File: config.mk
export PLATFORM = asap7
export DESIGN_NAME = cpu_sequencer
export DESIGN_NICKNAME = d
export VERILOG_FILES = /design/src/rtl/cpu_sequencer_pkg.sv /design/src/rtl/cpu_sequencer_seq_wait_timer.sv /design/src/rtl/cpu_sequencer.sv
export SDC_FILE = /design/constraint.sdc
export NUM_CORES = 1
export LEC_CHECK = 0
export BUFFER_PORTS_ARGS = -buffer_cell BUFx3_ASAP7_75t_R
export CORE_MARGIN = 1
export CORE_UTILIZATION = 60
export CORNER = BC
export DETAILED_ROUTE_END_ITERATION = 8
export MAX_ROUTING_LAYER = M5
export PLACE_DENSITY = 0.85
export SLEW_MARGIN = 10
export SYNTH_ARGS = -nofsm -noshare
export SYNTH_HDL_FRONTEND = slang
export SYNTH_HIERARCHICAL = 1
export SYNTH_MINIMUM_KEEP_SIZE = 0
export SYNTH_SLANG_ARGS = --single-unit
File: constraint.sdc
# times in ps, capacitances in fF
create_clock -name clk -period 470 [get_ports clk]
set_input_delay 0 -clock clk [delete_from_list [all_inputs] [get_ports clk]]
set_output_delay 0 -clock clk [all_outputs]
set_load 2 [all_outputs]
File: src/rtl/cpu_sequencer_pkg.sv
// Shared definitions for the simple_cpu multi-cycle sequencer.
// Holds the FSM state codes, next-PC / writeback select codes, halt cause
// codes, the one-hot instruction-class bit positions and the fixed-priority
// class encoder used in DECODE.
package cpu_sequencer_pkg;

    typedef enum logic [2:0] {
        S_IDLE    = 3'd0,
        S_FETCH   = 3'd1,
        S_DECODE  = 3'd2,
        S_EXECUTE = 3'd3,
        S_MEM     = 3'd4,
        S_WB      = 3'd5,
        S_HALT    = 3'd6
    } state_t;

    localparam logic [1:0] PC_SRC_SEQ  = 2'b00;  // PC+4
    localparam logic [1:0] PC_SRC_BR   = 2'b01;  // branch / JAL target
    localparam logic [1:0] PC_SRC_JALR = 2'b10;  // JALR target

    localparam logic [1:0] WB_SRC_ALU  = 2'b00;
    localparam logic [1:0] WB_SRC_MEM  = 2'b01;
    localparam logic [1:0] WB_SRC_PC4  = 2'b10;

    localparam logic [1:0] HALT_NONE    = 2'b00;
    localparam logic [1:0] HALT_SYSTEM  = 2'b01;
    localparam logic [1:0] HALT_ILLEGAL = 2'b10;
    localparam logic [1:0] HALT_BUSERR  = 2'b11;

    // One-hot class bit positions; a higher index has higher decode priority.
    localparam int CLS_W      = 10;
    localparam int CLS_ALUREG = 0;
    localparam int CLS_ALUIMM = 1;
    localparam int CLS_AUIPC  = 2;
    localparam int CLS_LUI    = 3;
    localparam int CLS_JALR   = 4;
    localparam int CLS_JAL    = 5;
    localparam int CLS_BRANCH = 6;
    localparam int CLS_STORE  = 7;
    localparam int CLS_LOAD   = 8;
    localparam int CLS_SYSTEM = 9;

    // Classes that finish through the register-file writeback state.
    localparam logic [CLS_W-1:0] WB_CLASSES =
        (CLS_W'(1) << CLS_JAL)   | (CLS_W'(1) << CLS_JALR)  |
        (CLS_W'(1) << CLS_LUI)   | (CLS_W'(1) << CLS_AUIPC) |
        (CLS_W'(1) << CLS_ALUIMM) | (CLS_W'(1) << CLS_ALUREG);

    // Reduce the raw decode flags (indexed by class position) to a single
    // one-hot class. Ascending scan lets the highest set index win.
    function automatic logic [CLS_W-1:0] class_onehot(input logic [CLS_W-1:0] flags);
        logic [CLS_W-1:0] oh;
        oh = '0;
        for (int i = 0; i < CLS_W; i++) begin
            if (flags[i]) begin
                oh    = '0;
                oh[i] = 1'b1;
            end
        end
        return oh;
    endfunction

endpackage

File: src/rtl/cpu_sequencer_seq_wait_timer.sv
// Memory wait timer for the sequencer.
// Counts cycles spent waiting for a memory ready and flags when the count
// has reached TIMEOUT. The count saturates at TIMEOUT.
// Ports:
//   clk, rst  : clock, asynchronous active-high reset
//   clr       : return the count to zero (takes priority over en)
//   en        : count one more wait cycle
//   timeout   : count has reached TIMEOUT
module seq_wait_timer #(
    parameter int unsigned TIMEOUT = 255
) (
    input  logic clk,
    input  logic rst,
    input  logic clr,
    input  logic en,
    output logic timeout
);

    localparam logic [15:0] LIMIT = 16'(TIMEOUT);

    logic [15:0] cnt_q;

    always_ff @(posedge clk or posedge rst) begin
        if (rst) begin
            cnt_q <= '0;
        end else if (clr) begin
            cnt_q <= '0;
        end else if (en && (cnt_q != LIMIT)) begin
            cnt_q <= cnt_q + 16'd1;
        end
    end

    assign timeout = (cnt_q == LIMIT);

endmodule

File: src/rtl/cpu_sequencer.sv
// Multi-cycle control sequencer for the simple_cpu core.
// Steps each instruction through FETCH, DECODE, EXECUTE, MEM and WB, drives
// the instruction/data memory handshakes and the PC, IR and register-file
// write strobes, counts retired instructions and halts on SYSTEM, on an
// undecodable instruction or on a memory wait timeout.
// Ports:
//   clk, rst                     : clock, asynchronous active-high reset
//   ALUreg .. SYSTEM             : instruction-class flags from opcode decode
//   branch_taken                 : branch compare result, used in EXECUTE
//   imem_ready, dmem_ready       : memory handshake completions
//   imem_req, dmem_req, dmem_we  : memory requests
//   ir_we, rf_we, pc_we          : single-cycle write strobes
//   pc_src, wb_src               : next-PC and writeback selects
//   state, halted, halt_cause    : debug / status
//   instret                      : retired-instruction counter
module cpu_sequencer
    import cpu_sequencer_pkg::*;
#(
    parameter int unsigned CNT_WIDTH = 32,
    parameter int unsigned TIMEOUT   = 255
) (
    input  logic                 clk,
    input  logic                 rst,
    input  logic                 ALUreg,
    input  logic                 ALUimm,
    input  logic                 Branch,
    input  logic                 JAL,
    input  logic                 JALR,
    input  logic                 LUI,
    input  logic                 AUIPC,
    input  logic                 Load,
    input  logic                 Store,
    input  logic                 SYSTEM,
    input  logic                 branch_taken,
    input  logic                 imem_ready,
    input  logic                 dmem_ready,
    output logic                 imem_req,
    output logic                 dmem_req,
    output logic                 dmem_we,
    output logic                 ir_we,
    output logic                 rf_we,
    output logic                 pc_we,
    output logic [1:0]           pc_src,
    output logic [1:0]           wb_src,
    output logic [2:0]           state,
    output logic                 halted,
    output logic [1:0]           halt_cause,
    output logic [CNT_WIDTH-1:0] instret
);

    state_t               state_q, state_d;
    logic [CLS_W-1:0]     cls_q, cls_d;
    logic [1:0]           cause_q, cause_d;
    logic [CNT_WIDTH-1:0] instret_q;

    logic [CLS_W-1:0] flags;
    logic             waiting;
    logic             ready_now;
    logic             timeout;

    assign flags = {SYSTEM, Load, Store, Branch, JAL, JALR, LUI, AUIPC, ALUimm, ALUreg};

    // A ready only counts inside the state that is waiting for it.
    assign waiting   = (state_q == S_FETCH) || (state_q == S_MEM);
    assign ready_now = ((state_q == S_FETCH) && imem_ready) ||
                       ((state_q == S_MEM)   && dmem_ready);

    // Clearing whenever we are outside a wait state gives a zero count on
    // entry to FETCH and MEM.
    seq_wait_timer #(
        .TIMEOUT (TIMEOUT)
    ) u_timer (
        .clk     (clk),
        .rst     (rst),
        .clr     (!waiting || ready_now),
        .en      (waiting && !ready_now),
        .timeout (timeout)
    );

    always_ff @(posedge clk or posedge rst) begin
        if (rst) begin
            state_q   <= S_IDLE;
            cls_q     <= '0;
            cause_q   <= HALT_NONE;
            instret_q <= '0;
        end else begin
            state_q <= state_d;
            cls_q   <= cls_d;
            cause_q <= cause_d;
            if (pc_we) begin
                instret_q <= instret_q + CNT_WIDTH'(1);
            end
        end
    end

    always_comb begin
        state_d  = state_q;
        cls_d    = cls_q;
        cause_d  = cause_q;
        imem_req = 1'b0;
        dmem_req = 1'b0;
        dmem_we  = 1'b0;
        ir_we    = 1'b0;
        rf_we    = 1'b0;
        pc_we    = 1'b0;
        pc_src   = PC_SRC_SEQ;
        wb_src   = WB_SRC_ALU;

        case (state_q)
            S_IDLE: begin
                state_d = S_FETCH;
            end

            S_FETCH: begin
                // Ready beats a timeout reached in the same cycle; on a
                // genuine timeout the request is withdrawn immediately.
                if (imem_ready) begin
                    imem_req = 1'b1;
                    ir_we    = 1'b1;
                    state_d  = S_DECODE;
                end else if (timeout) begin
                    cause_d = HALT_BUSERR;
                    state_d = S_HALT;
                end else begin
                    imem_req = 1'b1;
                end
            end

            S_DECODE: begin
                cls_d = class_onehot(flags);
                if (flags == '0) begin
                    cause_d = HALT_ILLEGAL;
                    state_d = S_HALT;
                end else if (SYSTEM) begin
                    cause_d = HALT_SYSTEM;
                    state_d = S_HALT;
                end else begin
                    state_d = S_EXECUTE;
                end
            end

            S_EXECUTE: begin
                if (cls_q[CLS_LOAD] || cls_q[CLS_STORE]) begin
                    state_d = S_MEM;
                end else if (cls_q[CLS_BRANCH]) begin
                    pc_we   = 1'b1;
                    pc_src  = branch_taken ? PC_SRC_BR : PC_SRC_SEQ;
                    state_d = S_FETCH;
                end else if (|(cls_q & WB_CLASSES)) begin
                    state_d = S_WB;
                end else begin
                    // Unreachable for a correctly latched class; fail safe.
                    cause_d = HALT_ILLEGAL;
                    state_d = S_HALT;
                end
            end

            S_MEM: begin
                if (dmem_ready) begin
                    dmem_req = 1'b1;
                    dmem_we  = cls_q[CLS_STORE];
                    if (cls_q[CLS_STORE]) begin
                        pc_we   = 1'b1;
                        state_d = S_FETCH;
                    end else begin
                        state_d = S_WB;
                    end
                end else if (timeout) begin
                    cause_d = HALT_BUSERR;
                    state_d = S_HALT;
                end else begin
                    dmem_req = 1'b1;
                    dmem_we  = cls_q[CLS_STORE];
                end
            end

            S_WB: begin
                rf_we = 1'b1;
                pc_we = 1'b1;
                if (cls_q[CLS_LOAD]) begin
                    wb_src = WB_SRC_MEM;
                end else if (cls_q[CLS_JAL] || cls_q[CLS_JALR]) begin
                    wb_src = WB_SRC_PC4;
                end
                if (cls_q[CLS_JAL]) begin
                    pc_src = PC_SRC_BR;
                end else if (cls_q[CLS_JALR]) begin
                    pc_src = PC_SRC_JALR;
                end
                state_d = S_FETCH;
            end

            S_HALT: begin
                state_d = S_HALT;
            end

            default: begin
                state_d = S_IDLE;
            end
        endcase
    end

    assign state      = state_q;
    assign halted     = (state_q == S_HALT);
    assign halt_cause = cause_q;
    assign instret    = instret_q;

endmodule

==> summary.md, run 1 <==
| Metric | Value |
|---|---|
| Status | finished, final reports clean |
| Deepest clock path buffer count | 2 |
| Yosys reg bits | 62 |
| Cell Area, Placed | 61.7 um^2 |
| Final setup violation count | 0 |
| Drt drc | 0 |
| Register area | 23.5 um^2 |
| Largest net degree at the start of global routing | 47 |
| Xor-xnor portion of the synthesized cell area | 0.107 |
| Slew @ Worst Pin | 117 ps |
| First-pass GRT wire length | 1.78 mm |
| M4 WL | 135 um |
| CTS tree | built |
| RSZ-0062 raised after global routing | no |
| Vias | 4113 |
| Synth warn | 33 |
| Fillcell total | 413 |
| Fmax | 3390 MHz |
| Simple-gate area share of the yosys netlist | 0.260 |
| Worst rel slew slack | 0.634 |
| Power density over cell area | 10100 mW/mm^2 |
| CP endpoint kind | register |
| Initial Utilization | 0.613 |
| Synth Instances | 355 |
| Average size of a mapped cell | 0.147 um^2 |
| Final #Nets | 539 |
| Area of the multi-input gates | 25.0 um^2 |
| Setup TNS | 0 ps |
| Area growth, synth to finish | 26.7% |
| RD Place Congestion | 0.578 |
| N_diodes | 0 |
| Sequential fraction of the synthesis area | 0.450 |
| Crit path DAT | 329 ps |
| Total Routed Length | 1.09 mm |
| Most frequent cells in the layout | INVx1, BUFx3, DFFASRHQNx1, TIEHIx1, BUFx2 |
| DR WL M3 | 553 um |
| FP Rows | 34 |
| Core ar. | 85.3 um^2 |
| Overall power | 0.000666 W |
| Post-synthesis adder-cell area fraction | 0 |
| Routed Antenna Nets | 0 |
| Post-DR wirelength/cell | 1.83 um |
| Clock transition at path regs | 26 ps |
| Final worst path period share | 0.628 |
| Root Buffer | BUFx2 |
| Largest family of logic cells by synthesized area | simple AND/OR/NAND/NOR gates |
| # Max-Cap Violations | 0 |
| Grt ovf | 0 |
| Compound-gate portion of the synthesized area | 0.112 |
| M2 wire length | 355 um |
| Router iterations before antenna repair | 4 |
| CP max FO | 12 |
| Type of the worst min-delay path | input port to register |
| Via/cell ratio | 6.89 |
| Worst Clk Skew | 5.00 ps |
| Max-slew violations | 0 |
| PortBufs | 62 |
| IO Count | 63 |
| Minimum clock period after layout | 295 ps |
| Crit path kind | register to register |
| Mapped cell area | 52.2 um^2 |
| Num CTS Buffers | 9 |
| Vias in the first global route | 3765 |
| Layout cell share with drive strength beyond 1 | 0.353 |
| Clk Latency, worst-skew pair | 48 ps |
| Yosys cell types | 39 |
| Cts repair resizes | 0 |
| CTS Sinks | 62 |
| Die Wd | 11.3 um |
| Post-route cell area | 66.2 um^2 |
| Total GRT Usage | 0.143 |
| Final HPWL DP | 766 um |
| Die Ht | 11.3 um |
| Hold bufs inserted after CTS | 41 |
| Postcts setup bufs | 0 |
| H-Tree Depth | 3 |
| Full die area | 128 um^2 |
| Leakage power | 36.5 nW |
| Initial drt markers | 108 |
| Req. time, crit path | 504 ps |
| Peak VDD IR | 3110 uV |
| Setup crit start kind | register |
| Final Hold Viols | 0 |
## sequential cells by signal (all words and copies together) (netlist names)
signal	flops
instret	32
u_timer/cnt_q	16
cls_q	9
state	3
halt_cause	2
## final cells by class
cell class                      instances  area share
Tap cell                               68      0.0300
Inverter                               66      0.0447
Multi-Input combinational cell        218       0.378
Tie cell                               62      0.0410
Clock inverter                          6     0.00793
Sequential cell                        62       0.355
Timing Repair Buffer                  105       0.130
Clock buffer                           10      0.0134
## Yosys cell counts, drive strengths merged
master      n  area (um^2)
DFFASRHQN  62         23.5
TIEHI       2       0.0875
XNOR2      31         5.09
XOR2        3        0.481
NAND3       2        0.321
NAND2       6        0.525
OR5        12         1.41
AND3       17         1.52
AND5        4        0.642
OAI22       1        0.146
AND4        4        0.408
OA21        4        0.408
BUF         7        0.656
AO32        6        0.700
NOR2       16         1.40
OR3        27         2.39
AO221       1        0.146
AO21        7        0.612
OR2         7        0.612
OA211       5        0.583
AND2        9        0.787
AO22        2        0.262
AOI211      3        0.525
AOI21       4        0.467
AO31        3        0.700
OR4        30         3.09
OAI21      10         1.17
OA22        1        0.146
INV        66         2.96
NOR3        3        0.481
## cell families after synthesis
| group | after synthesis |
|---|---|
| other | 2 |
| DFF | 62 |
| AOI/OAI and AO/OA | 47 |
| buffers and inverters | 73 |
| and+or+nand+nor | 137 |
| xor gates and xnor gates | 34 |
## worst paths after layout
kind / startpoint / to / slack, ps / cells past startpoint
setup / recovery: state[2]$_DFF_PP0_ / u_timer/cnt_q[8]$_DFFE_PP0P_ / 175 / 8
setup reg to reg: state[2]$_DFF_PP0_ / u_timer/cnt_q[8]$_DFFE_PP0P_ / 175 / 8
hold / removal: SYSTEM / halt_cause[1]$_DFFE_PP0P_ / 3 / 5
hold reg to reg: halt_cause[0]$_DFFE_PP0P_ / halt_cause[0]$_DFFE_PP0P_ / 42 / 1
min in group asynchronous: rst / u_timer/cnt_q[7]$_DFFE_PP0P_ / 8 / 6
max in group asynchronous: rst / state[2]$_DFF_PP0_ / 420 / 6
## per-stage QoR
step	hold WS, ps	cells	utilization	worst slack [ps]
5_1_grt	0.559	597	0.776	168
3_5_place_dp	14.9	539	0.723	183
6_report	2.70	597	0.776	175
4_1_cts	0.523	596	0.775	180
3_3_place_gp	14.5	539	0.723	191
2_1_floorplan	0.223	415	-	212
## metal layers
metal  GRT usage  vias up  part of all wire
M1             -     1499                 -
M2         0.241     2210              0.32
M3         0.223      351              0.51
M4        0.0296       53              0.12
M5        0.0436        0             0.045
M6             -        0                 0
M7             -        -                 0
## critical path, stage by stage (launching register included)
cell         delay, ps
DFFASRHQNx1         72
INVx2               21
AND2x2              22
AO32x1              29
AOI21x1             19
INVx1               29
INVx1               40
AND5x1              36
AO21x1              13
## power by group
part | switching, W | internal, W
sequential | 0.0000482 | 0.000194
clock | 0.0000822 | 0.0000486
combinational | 0.000156 | 0.000137
total | 0.000286 | 0.000380
Power figures use the tool's default switching activity.
==> run 2: changes to the inputs <==
CORE_UTILIZATION = 58   (was 60)
PLACE_DENSITY = 0.82   (was 0.85)
clock period = 303 ps   (was 470 ps; I/O delays follow)
==> run 2 against run 1 <==
Effect of this change:
- total power increased by 63%
- cell area increased by 1.2%
- clock skew decreased by 1.2 ps
- via count decreased by 0.34%
- combinational power increased by 65%
- sequential share of layout area decreased by 0.41 points
- non-clock buffer count increased by 6
- critical path depth unchanged
- maximum frequency increased by 4.2%
- cell count increased by 1.0%
- hold slack got worse by 0.73 ps
- die area increased by 2.8%
- highest routed layer unchanged
==> summary.md, run 2 (synthesis gave the netlist of run 1 again) <==
| Metric | Value |
|---|---|
| Slew @ Worst Pin | 142 ps (was 117 ps) |
| Total Routed Length | 1.09 mm (about the same) |
| Routing usage on M4 | 0.0307 (was 0.0296) |
| Deepest clock path buffer count | 2 (unchanged) |
| Fillcell total | 421 (was 413) |
| Fmax | 3530 MHz (was 3390 MHz) |
| Grt peak-use layer | M2 (unchanged) |
| Power density over cell area | 16200 mW/mm^2 (was 10100 mW/mm^2) |
| First-pass GRT wire length | 1.81 mm (was 1.78 mm) |
| Grt ovf | 0 (unchanged) |
| Final setup violation count | 0 (unchanged) |
| Final worst path period share | 0.934 (was 0.628) |
| Clock transition at path regs | 25 ps (was 26 ps) |
| Die Wd | 11.5 um (was 11.3 um) |
| Area growth, synth to finish | 28.2% (was 26.7%) |
| Slowest cell on crit path | DFFASRHQNx1 (unchanged) |
| Place WS | 28.1 ps (was 183 ps) |
| Final Hold Viols | 0 (unchanged) |
| Root Buffer | BUFx2 (unchanged) |
| Bufs and invs on worst path | 2 (was 3) |
| Area of the multi-input gates | 25.0 um^2 (unchanged) |
| RSZ-0062 raised after global routing | no (unchanged) |
| CP endpoint kind | register (unchanged) |
| Worst Clk Skew | 3.81 ps (was 5.00 ps) |
| Initial drt markers | 149 (was 108) |
| Req. time, crit path | 338 ps (was 504 ps) |
| IO Count | 63 (unchanged) |
| CTS tree | built (unchanged) |
| Min setup slack post-route | 20.1 ps (was 175 ps) |
| Routed Antenna Nets | 0 (unchanged) |
| Type of the worst min-delay path | input port to register (unchanged) |
| Setup crit start kind | register (unchanged) |
| Post-DR wirelength/cell | 1.80 um (was 1.83 um) |
| Most frequent cells in the layout | BUFx3, INVx1, DFFASRHQNx1, TIEHIx1, BUFx2 (was INVx1, BUFx3, DFFASRHQNx1, TIEHIx1, BUFx2) |
| Initial Utilization | 0.602 (was 0.613) |
| Max FFs per register | 32 (unchanged) |
| Num CTS Buffers | 9 (unchanged) |
| CP max FO | 9 (was 12) |
| Vias | 4099 (was 4113) |
| Status | finished, final reports clean (unchanged) |
| Register area | 23.5 um^2 (unchanged) |
| Vias in the first global route | 3834 (was 3765) |
| M2 GRT Util | 0.231 (was 0.241) |
| N_diodes | 0 (unchanged) |
| Critical Path, Cell by Cell | INVx2 > AND3x1 > AO32x1 > AOI21x1 > INVx1 > OR5x1 > XOR2x2 > AND2x2 (was INVx2 > AND2x2 > AO32x1 > AOI21x1 > INVx1 > INVx1 > AND5x1 > AO21x1) |
| Largest net degree at the start of global routing | 25 (was 47) |
| Layout cell share with drive strength beyond 1 | 0.361 (was 0.353) |
| PortBufs | 62 (unchanged) |
| Final HPWL DP | 752 um (was 766 um) |
| Minimum clock period after layout | 283 ps (was 295 ps) |
| Full die area | 132 um^2 (was 128 um^2) |
| Max-slew violations | 0 (unchanged) |
| CP max stage delay | 63 ps (was 72 ps) |
| Router iterations before antenna repair | 4 (unchanged) |
| Most common cell after layout, fill and taps aside | BUFx3 |
| Final #Nets | 545 (was 539) |
| H-Tree Depth | 3 (unchanged) |
| Die Ht | 11.5 um (was 11.3 um) |
| Setup TNS | 0 ps (unchanged) |
| Crit path kind | register to register (unchanged) |
| Routing usage on M3 | 0.211 (was 0.223) |
| Clk Latency, worst-skew pair | 47 ps (was 48 ps) |
| Delay-heaviest family, CP | simple AND/OR/NAND/NOR gates (was buffers and inverters) |
| Total GRT Usage | 0.135 (was 0.143) |
| # Max-Cap Violations | 0 (unchanged) |
| Crit path DAT | 318 ps (was 329 ps) |
| Core ar. | 86.8 um^2 (was 85.3 um^2) |
| Peak VDD IR | 4840 uV (was 3110 uV) |
| FP Rows | 34 (unchanged) |
| CTS Sinks | 62 (unchanged) |
| Drt drc | 0 (unchanged) |
| Postcts setup bufs | 0 (unchanged) |
| Leakage power | 37.2 nW (was 36.5 nW) |
| Hold WS | 1.97 ps (was 2.70 ps) |
| Worst rel slew slack | 0.556 (was 0.634) |
| Via/cell ratio | 6.80 (was 6.89) |
| RD Place Congestion | 0.570 (was 0.578) |
-- run 2: cell types whose count changed in the layout (fill, tap and decap cells not counted) --
cell    change
BUFx12      +2
INVx5       -1
BUFx3       +3
BUFx2       +4
INVx3       -2
-- run 2: per-layer routing --
layer	vias to the layer above	wire length, um
M7	-	0
M6	0	0
M5	0	38
M4	56	120
M3	312	553
M2	2220	376
M1	1511	-
-- run 2: where the power goes --
part | internal [W] | total (W) | switching [W] | leakage, nW
registers | 0.000300 | 0.000363 | 0.0000623 | 7.08
logic | 0.000225 | 0.000482 | 0.000257 | 28.8
clock network | 0.000117 | 0.000240 | 0.000123 | 1.33
total | 0.000643 | 0.00109 | 0.000442 | 37.2
-- run 2: per-stage QoR --
stage	area [um^2]	total power (W)	instances	util
2_1_floorplan	54.9	0.000716	415	-
3_3_place_gp	62.0	0.000814	542	0.714
3_5_place_dp	62.0	0.000819	542	0.714
4_1_cts	66.8	0.00108	601	0.770
5_1_grt	66.9	0.00112	603	0.772
6_report	66.9	0.00109	603	0.772
-- run 2: what timing repair did --
action	CTS	global route
endpoints found under the hold margin	52	2
resized for setup	0	0
hold buffers	43	2
-- run 2: cell type report --
class / count / share of cell area
timing repair buffer: 111 / 0.135
clock buffer: 13 / 0.0213
tie: 62 / 0.0405
inverter: 66 / 0.0442
multi-input combinational: 218 / 0.374
sequential: 62 / 0.351
clock inverter: 3 / 0.00414
tap: 68 / 0.0296
-- run 2: worst paths after layout --
| check | startpoint | end | slack (ps) | cells after the start |
|---|---|---|---|---|
| hold / removal | SYSTEM | halt_cause[1]$_DFFE_PP0P_ | 2 | 5 |
| min in group asynchronous | rst | u_timer/cnt_q[13]$_DFFE_PP0P_ | 7 | 6 |
| hold reg to reg | halt_cause[0]$_DFFE_PP0P_ | halt_cause[0]$_DFFE_PP0P_ | 41 | 1 |
| max in group asynchronous | rst | state[1]$_DFF_PP0_ | 200 | 6 |
| setup / recovery | state[0]$_DFF_PP0_ | u_timer/cnt_q[13]$_DFFE_PP0P_ | 20 | 8 |
| setup reg to reg | state[0]$_DFF_PP0_ | u_timer/cnt_q[13]$_DFFE_PP0P_ | 20 | 8 |
-- run 2: tightest hold or removal path, delay by kind of cell --
family                 cells  cell delay (ps)
buffers and inverters      4               51
AOI/OAI and AO/OA          1               12
==> run 3: changes to the inputs <==
ABC_AREA = 1   (was unset)
CORE_UTILIZATION = 59   (was 58)
==> run 3 against run 2 <==
Effect of this change:
- routed wire length rose by 21%
- setup slack improved by 0.52 ps
- via count rose by 23%
- core utilization fell by 4.2 points
- hold slack improved by 2.1 ps
- global-route usage rose by 0.054 points
- sequential power fell by 8.0%
- first-iteration DRC count fell by 54%
- sequential share of layout area fell by 6.5 points
- register-to-register slack barely moved
- total power rose by 15%
==> summary.md, run 3 <==
| Metric | Value |
|---|---|
| Status | finished, final reports clean (unchanged) |
| R2r setup slk | 21 ps (was 20 ps) |
| Full die area | 162 um^2 (was 132 um^2) |
| Core ar. | 113 um^2 (was 86.8 um^2) |
| Max FFs per register | 32 (unchanged) |
| Ys async rst share | 1.00 (unchanged) |
| IO Count | 63 (unchanged) |
| Power density over cell area | 15200 mW/mm^2 (was 16200 mW/mm^2) |
| CP endpoint kind | register (unchanged) |
| Grt ovf | 0 (unchanged) |
| CTS Sinks | 62 (unchanged) |
| Initial drt markers | 68 (was 149) |
| Top cells by area, synth | DFFASRHQNx1, NOR2x1, NAND2x1 (was DFFASRHQNx1, XNOR2x2, OR4x1) |
| Yosys reg bits | 62 (unchanged) |
| Final #Nets | 723 (was 545) |
| Fmax | 3540 MHz (was 3530 MHz) |
| Register area | 23.5 um^2 (unchanged) |
| N_diodes | 0 (unchanged) |
| H-Tree Depth | 3 (unchanged) |
| Final HPWL DP | 990 um (was 752 um) |
| Synth area leader | DFFASRHQNx1 (unchanged) |
| Most frequent cell after synthesis | NOR2x1 (was INVx1) |
| Mapped cell area | 68.0 um^2 (was 52.2 um^2) |
| FP Rows | 39 (was 34) |
| Layout cell share with drive strength beyond 1 | 0.265 (was 0.361) |
| Cell Area, Placed | 77.3 um^2 (was 62.0 um^2) |
| Routed Antenna Nets | 0 (unchanged) |
| Most used DFF post-synth | DFFASRHQNx1 (unchanged) |
| Final worst path period share | 0.932 (was 0.934) |
| Largest net degree at the start of global routing | 26 (was 25) |
| Crit path DAT | 314 ps (was 318 ps) |
| Average size of a mapped cell | 0.125 um^2 (was 0.147 um^2) |
| PortBufs | 62 (unchanged) |
| Area of the multi-input gates | 38.6 um^2 (was 25.0 um^2) |
| Max-slew violations | 0 (unchanged) |
| Setup crit start kind | register (unchanged) |
| Setup TNS | 0 ps (unchanged) |
| Worst Clk Skew | 2.92 ps (was 3.81 ps) |
| Peak VDD IR | 8700 uV (was 4840 uV) |
| First-pass GRT wire length | 2.23 mm (was 1.81 mm) |
| # Max-Cap Violations | 0 (unchanged) |
| Num CTS Buffers | 9 (unchanged) |
| Top cell type's share of synthesized area | 0.346 (was 0.450) |
| Post-route cell area | 82.2 um^2 (was 66.9 um^2) |
| Worst rel slew slack | 0.569 (was 0.556) |
| Final setup violation count | 0 (unchanged) |
| CTS tree | built (unchanged) |
| Yosys cell types | 35 (was 39) |
| CP max FO | 12 (was 9) |
| Req. time, crit path | 335 ps (was 338 ps) |
| Fillcell total | 582 (was 421) |
| Root Buffer | BUFx4 (was BUFx2) |
| Area growth, synth to finish | 20.9% (was 28.2%) |
| Clk Latency, worst-skew pair | 46 ps (was 47 ps) |
| Router iterations before antenna repair | 3 (was 4) |
| Overall power | 0.00125 W (was 0.00109 W) |
| Die Ht | 12.7 um (was 11.5 um) |
| Initial Utilization | 0.604 (was 0.602) |
| Deepest clock path buffer count | 2 (unchanged) |
| Total GRT Usage | 0.136 (was 0.135) |
| RD Place Congestion | 0.572 (was 0.570) |
| Crit path kind | register to register (unchanged) |
| Slew @ Worst Pin | 138 ps (was 142 ps) |
| Via/cell ratio | 6.35 (was 6.80) |
| Die Wd | 12.7 um (was 11.5 um) |
| RSZ-0062 raised after global routing | no (unchanged) |
| Most common cell after layout, fill and taps aside | NOR2x1 (was BUFx3) |
| Synth cell count leaders | NOR2x1, NAND2x1, INVx1, DFFASRHQNx1, OAI21x1 (was INVx1, DFFASRHQNx1, OR4x1, OR3x1, XNOR2x2) |
| Sequential fraction of the synthesis area | 0.346 (was 0.450) |
| Vias in the first global route | 4793 (was 3834) |
| Clock transition at path regs | 16 ps (was 25 ps) |
| Type of the worst min-delay path | input port to register (unchanged) |
| Synth Instances | 543 (was 355) |
| Vias | 5026 (was 4099) |
| Total Routed Length | 1.32 mm (was 1.09 mm) |
| Drt drc | 0 (unchanged) |
| Post-DR wirelength/cell | 1.66 um (was 1.80 um) |
| Synth warn | 33 (unchanged) |
| Minimum clock period after layout | 282 ps (was 283 ps) |
| Final Hold Viols | 0 (unchanged) |
| Leakage power | 43.1 nW (was 37.2 nW) |
| Most frequent cells in the layout | NOR2x1, NAND2x1, INVx1 (was BUFx3, INVx1, DFFASRHQNx1, TIEHIx1, BUFx2) |
| Postcts setup bufs | 0 (unchanged) |
-- run 3: worst paths after layout --
kind / from / endpoint / depth (start not counted)
hold reg to reg: halt_cause[0]$_DFFE_PP0P_ / halt_cause[0]$_DFFE_PP0P_ / 1
setup / recovery: state[1]$_DFF_PP0_ / u_timer/cnt_q[13]$_DFFE_PP0P_ / 10
min in group asynchronous: rst / u_timer/cnt_q[7]$_DFFE_PP0P_ / 6
hold / removal: AUIPC / cls_q[1]$_DFFE_PP0P_ / 5
setup reg to reg: state[1]$_DFF_PP0_ / u_timer/cnt_q[13]$_DFFE_PP0P_ / 10
max in group asynchronous: rst / instret[22]$_DFFE_PP0P_ / 6
-- run 3: per-stage QoR --
step                      setup slack [ps]  utilization  std cells  hold slack [ps]
after global routing                  14.1        0.730        791             3.00
after global placement                35.3        0.687        734             14.6
after CTS                             25.3        0.730        791            0.718
after detailed placement              30.0        0.687        734             14.9
final                                 20.6        0.730        791             4.06
after floorplan                       42.8            -        603             2.73
-- run 3: logic make-up (layout without fill, tap and decap cells) --
family,Yosys count,in the layout,synth area share
XOR/XNOR,21,21,0.0495
buffers and inverters,109,219,0.0847
other,2,62,0.00129
AND/OR/NAND/NOR,262,262,0.372
flip-flops,62,62,0.346
AO/OA/AOI/OAI,87,87,0.146
-- run 3: area by class of cell --
type,instances,area share
Multi-Input combinational cell,370,0.470
Sequential cell,62,0.286
Clock buffer,14,0.0208
Tie cell,62,0.0330
Timing Repair Buffer,108,0.108
Inverter,95,0.0531
Tap cell,78,0.0277
Clock inverter,2,0.00177
-- run 3: worst max-delay path, cell delays in order, from the launching register on --
cell         delay, ps
DFFASRHQNx1         64
AND2x2              29
NAND2x2             16
OAI22x1             16
INVx1               13
AND2x2              21
INVx1               11
INVx1               32
BUFx3               36
OAI21x1             14
OAI21x1             10
-- run 3: routing by layer --
layer | vias to the layer above | routed length [um] | track usage
M5 | 0 | 42 | 0.0348
M2 | 2710 | 463 | 0.221
M1 | 1961 | - | -
M3 | 301 | 700 | 0.227
M6 | 0 | 0 | -
M4 | 54 | 108 | 0.0232
M7 | - | 0 | -
-- run 3: what timing repair did --
item	CTS	global route
gates resized for setup	0	0
hold buffers	41	0
hold endpoints to repair	51	0
-- run 3: power by group --
| part | total [W] | switching, W | leakage (nW) | internal, W |
|---|---|---|---|---|
| clock network | 0.000257 | 0.000116 | 1.48 | 0.000141 |
| logic | 0.000657 | 0.000418 | 35.0 | 0.000239 |
| registers | 0.000334 | 0.0000595 | 6.62 | 0.000274 |
| total | 0.00125 | 0.000593 | 43.1 | 0.000655 |
